==> config.mk <==
export PLATFORM = asap7
export DESIGN_NAME = cube_frame_buffer
export DESIGN_NICKNAME = d
export VERILOG_FILES = /design/src/rtl/cube_pkg.sv /design/src/rtl/cube_scan_timer.sv /design/src/rtl/cube_frame_buffer.sv
export SDC_FILE = /design/constraint.sdc
export NUM_CORES = 1
export LEC_CHECK = 0
export BUFFER_PORTS_ARGS = -buffer_cell BUFx3_ASAP7_75t_R
export CELL_PAD_IN_SITES_DETAIL_PLACEMENT = 0
export CELL_PAD_IN_SITES_GLOBAL_PLACEMENT = 1
export CORE_MARGIN = 1
export CORE_UTILIZATION = 45
export CORNER = TC
export DETAILED_ROUTE_END_ITERATION = 12
export PLACE_DENSITY = 0.79
export SETUP_SLACK_MARGIN = 15.0
export SYNTH_ARGS = -nofsm -noshare
export SYNTH_HDL_FRONTEND = slang
export SYNTH_SLANG_ARGS = --single-unit
export TNS_END_PERCENT = 1
==> constraint.sdc <==
# times in ps, capacitances in fF
create_clock -name clk -period 430 [get_ports clk]
set_clock_uncertainty 10 [all_clocks]
set_input_delay 86 -clock clk [delete_from_list [all_inputs] [get_ports clk]]
set_output_delay 86 -clock clk [all_outputs]
set_load 0.5 [all_outputs]
==> src/rtl/cube_pkg.sv <==
// cube_pkg: geometry constants and types shared by conway_sim, the frame
// buffer and the LED-cube layer driver.
//   Cell index = z*64 + y*8 + x; a layer word holds bit y*8+x of plane z.
package cube_pkg;

    localparam int CUBE_DIM        = 8;
    localparam int CUBE_LAYERS     = 8;
    localparam int CELLS_PER_LAYER = CUBE_DIM * CUBE_DIM;
    localparam int CUBE_CELLS      = CUBE_LAYERS * CELLS_PER_LAYER;
    localparam int LAYER_W         = 3;
    localparam int CELL_IDX_W      = 9;

    typedef logic [LAYER_W-1:0]         layer_t;
    typedef logic [CELLS_PER_LAYER-1:0] layer_word_t;
    typedef logic [CUBE_CELLS-1:0]      cube_cells_t;

    // Index of the first cell of a layer inside a 512-bit generation.
    function automatic logic [CELL_IDX_W-1:0] layer_base(input layer_t layer);
        return {layer, {(CELL_IDX_W-LAYER_W){1'b0}}};
    endfunction

endpackage

==> src/rtl/cube_scan_timer.sv <==
// cube_scan_timer: layer scan timing for the LED cube.
//   clk, rst_n    : clock, asynchronous active-low reset
//   layer         : layer currently presented (wraps 7 -> 0 forever)
//   frame_end     : combinational, high on the last tick of layer 7
//   frame_start   : registered one-cycle pulse on the first cycle of layer 0
//   blank         : high while tick < BLANK_TICKS (leading part of each dwell)
module cube_scan_timer
    import cube_pkg::*;
#(
    parameter int LAYER_TICKS = 4096,
    parameter int BLANK_TICKS = 16
) (
    input  logic   clk,
    input  logic   rst_n,
    output layer_t layer,
    output logic   frame_end,
    output logic   frame_start,
    output logic   blank
);

    localparam int TICK_W = $clog2(LAYER_TICKS);

    logic [TICK_W-1:0] tick;
    logic              last_tick;

    assign last_tick = (tick == TICK_W'(LAYER_TICKS - 1));
    assign frame_end = last_tick && (layer == layer_t'(CUBE_LAYERS - 1));
    assign blank     = (tick < TICK_W'(BLANK_TICKS));

    always_ff @(posedge clk or negedge rst_n) begin
        if (!rst_n) begin
            tick        <= '0;
            layer       <= '0;
            frame_start <= 1'b0;
        end else begin
            frame_start <= frame_end;
            if (last_tick) begin
                tick  <= '0;
                layer <= layer + 1'b1;   // natural 3-bit wrap 7 -> 0
            end else begin
                tick <= tick + 1'b1;
            end
        end
    end

endmodule

==> src/rtl/cube_frame_buffer.sv <==
// cube_frame_buffer: double-buffered frame store between conway_sim and the
// LED-cube layer driver. A generation is captured into the back buffer and
// promoted to the front buffer only at a frame boundary, so a displayed
// frame never mixes two generations.
//   clk, rst_n   : clock, asynchronous active-low reset
//   cells_in     : 512-bit generation (index z*64 + y*8 + x)
//   gen_valid    : cells_in holds a new generation
//   gen_ready    : back buffer is free
//   layer_sel    : layer being presented
//   layer_data   : front word of layer_sel (bit y*8+x), zero latency
//   layer_valid  : layer_data may drive the LEDs
//   frame_start  : one-cycle pulse on the first cycle of layer 0
// Build option: define CUBE_FB_BLANK_EN to blank layer_valid for the first
// BLANK_TICKS cycles of every layer dwell.
module cube_frame_buffer
    import cube_pkg::*;
#(
    parameter int LAYER_TICKS = 4096,
    parameter int BLANK_TICKS = 16
) (
    input  logic                  clk,
    input  logic                  rst_n,
    input  logic [CUBE_CELLS-1:0] cells_in,
    input  logic                  gen_valid,
    output logic                  gen_ready,
    output layer_t                layer_sel,
    output layer_word_t           layer_data,
    output logic                  layer_valid,
    output logic                  frame_start
);

`ifdef CUBE_FB_BLANK_EN
    localparam bit BLANK_ON = 1'b1;
`else
    localparam bit BLANK_ON = 1'b0;
`endif

    cube_cells_t front;
    cube_cells_t back;
    logic        pending;
    logic        run_q;
    logic        frame_end;
    logic        blank;
    logic        capture;

    cube_scan_timer #(
        .LAYER_TICKS (LAYER_TICKS),
        .BLANK_TICKS (BLANK_TICKS)
    ) u_scan_timer (
        .clk         (clk),
        .rst_n       (rst_n),
        .layer       (layer_sel),
        .frame_end   (frame_end),
        .frame_start (frame_start),
        .blank       (blank)
    );

    // Handshake: a generation transfers on a rising edge where gen_valid and
    // gen_ready are both high. gen_ready is the inverse of a register only,
    // so it never depends combinationally on gen_valid; gen_valid while
    // gen_ready is low is simply ignored.
    assign gen_ready = ~pending;
    assign capture   = gen_valid && !pending;

    always_ff @(posedge clk or negedge rst_n) begin
        if (!rst_n) begin
            front   <= '0;
            back    <= '0;
            pending <= 1'b0;
            run_q   <= 1'b0;
        end else begin
            run_q <= 1'b1;
            // Swap and capture are mutually exclusive: capture needs
            // pending=0, swap needs pending=1. A capture on the frame-end
            // edge therefore waits a whole frame before it is shown.
            if (frame_end && pending) begin
                front   <= back;
                pending <= 1'b0;
            end
            if (capture) begin
                back    <= cells_in;
                pending <= 1'b1;
            end
        end
    end

    assign layer_data  = front[layer_base(layer_sel) +: CELLS_PER_LAYER];
    assign layer_valid = run_q && !(BLANK_ON && blank);

endmodule

==> results.py, run 1 <==
metrics = {
    "critical_path": {
        "timing.rr.start": "u_scan_timer.layer[1]",
        "arrival_ps": 392,
        "crit_chain": "BUFx6f, BUFx12f, BUFx12f, OA211x2, OR3x1, OA21x2, BUFx3",
        "rrSetupSlack_ps": -41,
        "rr_worst_depth": 9,
        "cp-end-kind": "primary output",
        "cp_max_fo": 15,
        "cpMostUsedCell": "BUFx12f",
        "required_ps": 334,
        "max_stage_delay_ps": 76,
        "r2r_end": "front[52]",
        "crit_slowest_cell": "DFFASRHQNx1",
        "cp-start-kind": "register",
        "critPathKind": "register to primary output",
    },
    "synth": {
        "syn_area_um2": 710,
        "netlist.area_leader.share_pct": 55.7,
        "synth.distinct_cells": 22,
        "synthCells": 4355,
        "synth_area_leader_cell": "DFFASRHQNx1",
        "ys_async_sr_fraction_pct": 100,
        "synth_ff_type": "DFFASRHQNx1",
        "synth_most_common_cell": "DFFASRHQNx1",
        "synth_warnings": 1,
        "yosys-top-cells-count": "DFFASRHQNx1, AO21x1, AND2x2",
        "ys_seq_area_share_pct": 55.7,
        "ys_seq_elements": 1042,
        "yosys-top-cells-area": "DFFASRHQNx1, AOI21x1, AO21x1, AND2x2, NOR2x1",
        "avgSynthCellArea_um2": 0.163,
    },
    "final_layout": {
        "fin_util_pct": 58.6,
        "syn2layout_area_growth_pct": 28.9,
        "final_area_um2": 915,
        "fill_cells": 7640,
        "nets": 7477,
        "insertedDiodeCount": 0,
        "drive_above_1_share_pct": 40.3,
    },
    "hold_path": {
        "whs_endpoint": "back[99]",
        "hp-start": "cells_in[99]",
        "hold_path_class": "input pin to register",
        "hold_path_depth": 3,
    },
    "route": {
        "route.detailed.drc": 0,
        "ant_nets": 0,
        "drt-total-wl_um": 18900,
        "first_pass_iters": 4,
        "vias": 51400,
        "routed_via_density": 6.97,
        "drt_iter0_markers": 1327,
        "wire_per_inst_um": 2.56,
    },
    "global_route": {
        "gr-total-overflow": 0,
        "grt_pass1_wl_um": 28000,
        "grt_pass1_vias": 47300,
        "grt_max_degree": 100,
        "grtUsageTotal_pct": 12.8,
    },
    "pwr": {
        "p_sw_mw": 1.56,
        "comb_power_share_pct": 14.3,
        "p_per_area_nw_per_um2": 5820,
        "pwr-share-clk_pct": 40.8,
        "p_int_mw": 3.76,
        "sw_frac_of_total_pct": 29.3,
        "p_leak_nw": 749,
        "peakVddDrop_uv": 3540,
        "p_seq_share_pct": 44.9,
    },
    "timing": {
        "rsz0062_at_grt": "true",
        "max_slew_margin_pct": 14.4,
        "period_minus_slack_ps": 488,
        "worst_pin_slew_ps": 274,
        "fin_setup_tns_ps": -5424,
        "final-hold-violation-count": 0,
        "setup_violations": 211,
        "maxSlewViolCount": 0,
        "fin_crit_sh_pct": 113,
        "max_freq_ghz": 2.05,
        "fin_ws_ps": -58.0,
    },
    "floorplan": {
        "initial_core_util_pct": 45.4,
        "ioPinCount": 585,
        "coreArea_um2": 1560,
        "fp.dieW_um": 41.7,
        "die_h_um": 41.7,
        "die_area_um2": 1740,
        "rows": 146,
    },
    "status": {
        "status": "finished with violations",
        "violations": "setup timing",
    },
    "clocking": {
        "cts.clk_slew.worst_paths_ps": 21,
        "clock_latency_ps": 113,
        "cts_buffers": 59,
        "numClockSinks": 1042,
        "root_buffer": "BUFx8",
        "cts_tree": "done",
        "htreeDepth": 2,
        "cts_buffer_depth": 3,
    },
    "place": {
        "placed_area_um2": 795,
        "dp_hpwl_um": 12400,
        "gp_congestion": 0.594,
        "port_buffers": 584,
    },
    "flow_run": {
        "maxCapViolations": 0,
    },
}
==> sequential cells by signal, summed over array words and instances, names as in the netlist <==
| name | cells |
|---|---|
| front | 512 |
| u_scan_timer.frame_start | 1 |
| u_scan_timer.layer | 3 |
| back | 512 |
| layer_valid | 1 |
| pending | 1 |
| u_scan_timer.tick | 12 |
==> placed cells by master (no fill, tap or decap), types with 2 or more instances in the layout <==
cell type | synthesis | final
BUFx3 | 4 | 627
OR4x1 | 2 | 2
AND2x4 | 0 | 46
BUFx8 | 0 | 17
OA211x2 | 192 | 192
OA21x2 | 65 | 65
AND2x2 | 517 | 471
TIEHIx1 | 1 | 1043
AOI21x1 | 512 | 512
INVx4 | 0 | 6
INVx5 | 0 | 2
BUFx10 | 0 | 22
XNOR2x2 | 2 | 2
BUFx2 | 217 | 1087
NAND2x2 | 0 | 3
AO21x2 | 0 | 26
BUFx24 | 0 | 2
NOR2x1 | 512 | 512
BUFx4f | 0 | 12
BUFx12f | 53 | 35
OAI21x1 | 68 | 68
INVx3 | 0 | 9
DFFASRHQNx1 | 1042 | 1042
XOR2x2 | 8 | 8
OR2x2 | 66 | 66
BUFx6f | 53 | 50
BUFx4 | 0 | 2
AO21x1 | 576 | 550
OR3x1 | 69 | 69
NAND2x1 | 192 | 189
INVx1 | 199 | 196
OR5x1 | 4 | 4
BUFx16f | 0 | 63
==> worst max-delay path by stage <==
stage	start	end	slack (ps)
6_report	u_scan_timer.layer[1]	layer_data[51]	-58
5_1_grt	u_scan_timer.layer[0]	layer_data[32]	-77
4_1_cts	u_scan_timer.layer[0]	layer_data[11]	-64
3_5_place_dp	u_scan_timer.layer[1]	layer_data[49]	25
3_3_place_gp	u_scan_timer.layer[1]	layer_data[49]	26
2_1_floorplan	u_scan_timer.layer[0]	layer_data[55]	84
==> critical path: cells and delay by family (launching register included) <==
| kind | cells | cell delay (ps) |
|---|---|---|
| AO/OA/AOI/OAI | 2 | 65 |
| AND/OR/NAND/NOR | 1 | 38 |
| flip-flops | 1 | 76 |
| buffers and inverters | 4 | 91 |
==> power groups by stage <==
stage | combinational [mW] | sequential (mW) | clock [mW]
floorplan | 0.360 | 2.41 | 0
global placement | 0.564 | 2.44 | 0
detailed placement | 0.567 | 2.44 | 0
CTS | 0.748 | 2.39 | 2.19
global route | 0.797 | 2.40 | 2.27
finish | 0.759 | 2.39 | 2.17
==> final cells by class <==
type,instances,area [µm²],area share [%]
flip-flops and latches,1042,395,43.2
well taps,366,10.7,1.17
repair buffers,1831,158,17.3
tie cells,1043,45.6,4.99
clock buffers,87,22.8,2.49
multi-input cells,2786,271,29.7
clock inverters,20,2.43,0.266
inverters,199,9.04,0.988
==> metal layers <==
| layer | global-route usage (%) | up-vias | wire length (µm) |
|---|---|---|---|
| M1 | - | 18400 | - |
| M5 | 2.55 | 0 | 587 |
| M2 | 28.7 | 29200 | 6310 |
| M3 | 28.0 | 3290 | 9940 |
| M6 | 0 | 0 | 0 |
| M7 | 0 | - | 0 |
| M4 | 3.17 | 460 | 2070 |
==> logic make-up (layout without fill, tap and decap cells) <==
family	after synthesis	after routing	synth area share (%)
simple gates	1363	1363	16.8
xor+xnor	10	10	0.226
flops	1042	1042	55.7
other cells	1	1043	0.00616
buf+inv	526	2137	6.55
compound gates	1413	1413	20.7
==> per-stage QoR <==
step | total power, mW | worst slack [ps] | cells | hold slack [ps]
2_1_floorplan | 2.77 | 83.5 | 5397 | 45.2
6_report | 5.32 | -58.0 | 7374 | 10.6
3_3_place_gp | 3.00 | 26.1 | 6145 | 46.8
3_5_place_dp | 3.01 | 25.0 | 6145 | 48.0
5_1_grt | 5.47 | -77.0 | 7374 | 0.150
4_1_cts | 5.33 | -64.3 | 7366 | 0.0205
==> repair_timing <==
item / 4_1_cts / 5_1_grt
hold endpoints to repair: 561 / 4
endpoints found under the setup margin: 65 / 541
gates resized for setup: 213 / 48
gates cloned: 28 / 3
pin swaps: 65 / 36
setup buffers: 11 / 1
hold buffers: 1075 / 4
(Power assumes the default switching activity.)
==> run 2, diff against run 1 <==
- CORE_UTILIZATION: 45 -> 40
- PLACE_DENSITY: 0.79 -> 0.72
==> run 2 against run 1 <==
  * The run still ends with setup timing unresolved
  * Clock power about the same
  * Total power increased by 1.3%
  * First-iteration DRC count decreased by 1.1%
  * Final cell count increased by 1.5%
  * Sequential power about the same
  * Cell area increased by 0.40%
  * Worst hold slack improved by 0.96 ps
==> results.py, run 2 (synthesis results as in run 1) <==
metrics = {
    "status": {
        "status": "finished with violations",
        "violations": "setup timing",
    },
    "global_route": {
        "grt_pass1_vias": 46700,
        "grt_max_degree": 115,
        "gr-total-overflow": 0,
        "grt_pass1_wl_um": 27500,
        "grtUsageTotal_pct": 11.2,
    },
    "timing": {
        "setup_violations": 84,
        "maxSlewViolCount": 0,
        "worst_pin_slew_ps": 298,
        "period_minus_slack_ps": 498,
        "final-hold-violation-count": 0,
        "max_slew_margin_pct": 6.84,
        "max_freq_ghz": 2.01,
        "fin_ws_ps": -67.7,
        "rsz0062_at_grt": "true",
        "fin_crit_sh_pct": 116,
    },
    "critical_path": {
        "arrival_ps": 402,
        "rrSetupSlack_ps": -4,
        "cp_max_fo": 20,
        "r2r_end": "front[441]",
        "critPathKind": "register to primary output",
        "timing.rr.start": "u_scan_timer.layer[1]",
        "cp-start-kind": "register",
        "rr_worst_depth": 8,
        "cp-end-kind": "primary output",
        "required_ps": 334,
    },
    "final_layout": {
        "fill_cells": 8880,
        "insertedDiodeCount": 0,
        "top_regs": "back (512), front (512), u_scan_timer.tick (12)",
        "nets": 7562,
        "instances_no_fill": 7485,
        "drive_above_1_share_pct": 41.0,
        "layout_commonest_cell": "BUFx2",
        "syn2layout_area_growth_pct": 29.5,
        "layout_common_cells": "BUFx2, TIEHIx1, DFFASRHQNx1",
    },
    "clocking": {
        "cts_buffers": 58,
        "cts_tree": "done",
        "htreeDepth": 2,
        "root_buffer": "BUFx8",
        "cts_buffer_depth": 3,
        "numClockSinks": 1042,
        "clock_latency_ps": 116,
        "cts.clk_slew.worst_paths_ps": 21,
    },
    "pwr": {
        "p_int_mw": 3.81,
        "peakVddDrop_uv": 4300,
        "p_per_area_nw_per_um2": 5870,
        "p_sw_mw": 1.58,
        "sw_frac_of_total_pct": 29.4,
        "pwr-share-clk_pct": 40.9,
        "comb_power_share_pct": 14.6,
        "p_leak_nw": 744,
        "total_power_mw": 5.39,
        "p_seq_share_pct": 44.5,
    },
    "hold_path": {
        "hold_path_class": "input pin to register",
        "hold_path_depth": 4,
        "whs_endpoint": "back[442]",
        "hp-start": "cells_in[442]",
    },
    "flow_run": {
        "maxCapViolations": 0,
    },
    "floorplan": {
        "die_h_um": 44.1,
        "ioPinCount": 585,
        "rows": 155,
        "fp.dieW_um": 44.1,
        "initial_core_util_pct": 40.3,
        "coreArea_um2": 1760,
        "die_area_um2": 1950,
    },
    "route": {
        "drt-total-wl_um": 18600,
        "wire_per_inst_um": 2.49,
        "vias": 50700,
        "ant_nets": 0,
        "route.detailed.drc": 0,
        "drt_iter0_markers": 1313,
        "first_pass_iters": 4,
        "routed_via_density": 6.78,
    },
    "place": {
        "gp_congestion": 0.580,
        "dp.cells": 6167,
        "port_buffers": 584,
        "dp_hpwl_um": 12500,
    },
}
==> run 2: timing repair <==
item	CTS	global route
hold endpoints to repair	540	0
hold buffers	1173	0
setup endpoints to repair	66	401
resized for setup	94	56
cloned	15	9
setup buffers	3	10
pin swaps	4	33
==> run 2: power by group through the flow <==
stage / Combinational [mW] / Clock, mW / Sequential (mW)
6_report: 0.787 / 2.20 / 2.40
5_1_grt: 0.829 / 2.31 / 2.41
4_1_cts: 0.782 / 2.23 / 2.40
3_5_place_dp: 0.566 / 0 / 2.45
3_3_place_gp: 0.563 / 0 / 2.45
2_1_floorplan: 0.360 / 0 / 2.41
==> run 2: cell type report <==
cell class | count | area, µm² | area share, %
Multi-Input combinational cell | 2786 | 270 | 29.4
Clock inverter | 23 | 2.51 | 0.273
Sequential cell | 1042 | 395 | 43.0
Timing Repair inverter | 1 | 0.0583 | 0.00635
Clock buffer | 87 | 23.1 | 2.51
Timing Repair Buffer | 1916 | 163 | 17.7
Tap cell | 388 | 11.3 | 1.23
Tie cell | 1043 | 45.6 | 4.97
Inverter | 199 | 8.82 | 0.960
==> run 2: worst max-delay path, cell delays in order, from the launching register on <==
cell and delay (ps):
DFFASRHQNx1 59, BUFx6f 28, BUFx16f 28, BUFx16f 27, NAND2x1 12, OA211x2 38, OR3x1 38, OA21x2 23
BUFx3 18
==> run 2: how the worst max path moves through the flow <==
stage / start / endpoint / slack, ps / cells after the start
floorplan: u_scan_timer.layer[0] / layer_data[55] / 84 / 7
global placement: u_scan_timer.layer[0] / layer_data[22] / 26 / 7
detailed placement: u_scan_timer.layer[0] / layer_data[22] / 31 / 7
CTS: u_scan_timer.layer[0] / layer_data[48] / -75 / 7
global route: u_scan_timer.layer[0] / layer_data[48] / -82 / 8
finish: u_scan_timer.layer[0] / layer_data[30] / -68 / 8
==> run 2: layer usage <==
layer	wire length [µm]	global-route usage, %
M7	0	0
M6	0	0
M5	585	2.27
M4	1730	2.68
M3	9730	24.4
M2	6590	25.6
==> run 2: through the flow <==
step	setup WS, ps	hold slack (ps)	utilization (%)	instance area [µm²]	TNS [ps]
finish	-67.7	11.6	52.2	919	-3632
global placement	26.5	47.9	45.3	797	0
global route	-81.5	1.66	52.2	919	-5073
CTS	-74.7	0.0115	51.9	914	-4344
detailed placement	31.2	48.3	45.3	797	0
floorplan	83.5	45.2	-	755	0
==> run 3, diff against run 2 <==
- REMOVE_ABC_BUFFERS: not set -> 1
==> run 3 against run 2 <==
  * The flow still finishes with violations (setup timing)
  * Total power is 0.66% higher
  * Clock-buffer cell count stayed put
  * Utilization is 0.49 points higher
  * Non-clock buffer count is 120 higher
  * Register-to-register slack better by 6 ps
  * Wire length is 6.7% lower
  * Flip-flop and latch count stayed put
  * Worst hold slack better by 0.36 ps
  * Sequential share of layout area is 0.40 points lower
  * Combinational power is 6.0% higher
  * Critical path depth is 1 higher
  * Critical path type unchanged
==> results.py, run 3 (synthesis results as in run 1) <==
metrics = {
    "status": {
        "status": "finished with violations",
        "violations": "setup timing",
    },
    "global_route": {
        "grt_pass1_vias": 47300,
        "grt_max_degree": 108,
        "gr-total-overflow": 0,
        "grt_pass1_wl_um": 26700,
        "grtUsageTotal_pct": 10.6,
    },
    "timing": {
        "rsz0062_at_grt": "true",
        "max_slew_margin_pct": 18.7,
        "period_minus_slack_ps": 498,
        "final-hold-violation-count": 0,
        "hold_ws_ps": 11.9,
        "maxSlewViolCount": 0,
        "setup_violations": 64,
        "fin_ws_ps": -68.2,
        "fin_crit_sh_pct": 116,
        "max_freq_ghz": 2.01,
        "worst_pin_slew_ps": 260,
    },
    "floorplan": {
        "rows": 155,
        "coreArea_um2": 1760,
        "initial_core_util_pct": 40.3,
        "die_area_um2": 1950,
        "ioPinCount": 585,
        "die_h_um": 44.1,
        "fp.dieW_um": 44.1,
    },
    "place": {
        "dp.cells": 6186,
        "dp_hpwl_um": 11300,
        "port_buffers": 584,
        "gp_congestion": 0.557,
    },
    "route": {
        "drt_iter0_markers": 1282,
        "route.detailed.drc": 0,
        "vias": 51100,
        "routed_via_density": 6.72,
        "wire_per_inst_um": 2.29,
        "drt-total-wl_um": 17400,
        "first_pass_iters": 4,
        "ant_nets": 0,
    },
    "pwr": {
        "peakVddDrop_uv": 4510,
        "p_leak_nw": 751,
        "p_per_area_nw_per_um2": 5850,
    },
    "critical_path": {
        "timing.rr.start": "u_scan_timer.layer[1]",
        "cp_max_fo": 5,
        "cp-start-kind": "register",
        "r2r_end": "front[45]",
        "critPathKind": "register to primary output",
        "crit_start": "u_scan_timer.layer[0]",
        "required_ps": 334,
        "cp-end-kind": "primary output",
        "arrival_ps": 402,
        "rr_worst_depth": 8,
        "crit_end": "layer_data[62]",
        "rrSetupSlack_ps": 2,
    },
    "clocking": {
        "cts_buffer_depth": 3,
        "htreeDepth": 2,
        "clock_latency_ps": 117,
        "root_buffer": "BUFx8",
        "cts_tree": "done",
        "cts.clk_slew.worst_paths_ps": 18,
        "numClockSinks": 1042,
        "cts_buffers": 59,
    },
    "final_layout": {
        "drive_above_1_share_pct": 41.6,
        "top_regs": "back (512), front (512), u_scan_timer.tick (12)",
        "layout_commonest_cell": "BUFx2",
        "instances_no_fill": 7606,
        "syn2layout_area_growth_pct": 30.7,
        "layout_common_cells": "BUFx2, TIEHIx1, DFFASRHQNx1",
        "nets": 7683,
        "fill_cells": 8805,
        "insertedDiodeCount": 0,
    },
    "hold_path": {
        "hold_path_class": "input pin to register",
    },
    "flow_run": {
        "maxCapViolations": 0,
    },
}
run 3: cell count changes in the layout (fill, tap and decap cells not counted), sizes merged:
cell / change
BUF: +120
INV: +1
run 3: cell type report:
class	instances	area, µm²	area share [%]
Inverter	199	9.00	0.970
Clock inverter	24	2.76	0.297
Multi-Input combinational cell	2786	269	29.0
Tie cell	1043	45.6	4.92
Sequential cell	1042	395	42.6
Timing Repair inverter	1	0.0583	0.00629
Timing Repair Buffer	2036	172	18.5
Tap cell	388	11.3	1.22
Clock buffer	87	22.8	2.46
run 3: power by group:
part | internal (mW) | leakage, nW | switching (mW)
Combinational | 0.498 | 547 | 0.335
Clock | 1.14 | 38.2 | 1.06
Sequential | 2.19 | 166 | 0.199
Total | 3.83 | 751 | 1.59
run 3: repair_timing:
item                                    in CTS  in global routing
pin swaps                                    3                 19
cloned                                      12                  3
endpoints found under the setup margin      67                237
setup buffers                               13                  3
hold buffers                              1265                 13
hold endpoints to repair                   580                  8
run 3: worst min path at each step:
stage | from | end | slack, ps | depth (start not counted)
floorplan | u_scan_timer.tick[0] | u_scan_timer.tick[0] | 45 | 0
global placement | u_scan_timer.tick[0] | u_scan_timer.tick[0] | 47 | 0
detailed placement | u_scan_timer.tick[0] | u_scan_timer.tick[0] | 49 | 0
CTS | cells_in[182] | back[182] | -25 | 2
global route | cells_in[262] | back[262] | 0.3 | 4
finish | cells_in[262] | back[262] | 12 | 4
run 3: worst max-delay path, stage by stage (launching register included):
cell and delay [ps]:
DFFASRHQNx1 64, BUFx6f 27, BUFx12f 25, BUFx12f 18
BUFx12f 21, NAND2x1 8, OA211x2 37, AO21x1 23
OA21x2 28, BUFx3 21
run 3: routing by layer:
metal	GRT usage [%]	routed length [µm]	vias up
M7	0	0	-
M6	0	0	0
M5	2.02	515	0
M4	1.89	1560	419
M3	21.1	8410	2849
M2	27.1	6900	29000
M1	-	-	18900
run 3: through the flow:
step           TNS [ps]  area [µm²]  power, mW  setup WS [ps]  util [%]
2_1_floorplan  -2289010         717       2.81          -2552         -
3_3_place_gp          0         798       3.01           34.6      45.3
3_5_place_dp          0         798       3.01           33.9      45.3
4_1_cts           -4322         923       5.45          -78.7      52.4
5_1_grt           -5276         927       5.59          -90.8      52.7
6_report          -3625         927       5.43          -68.2      52.7
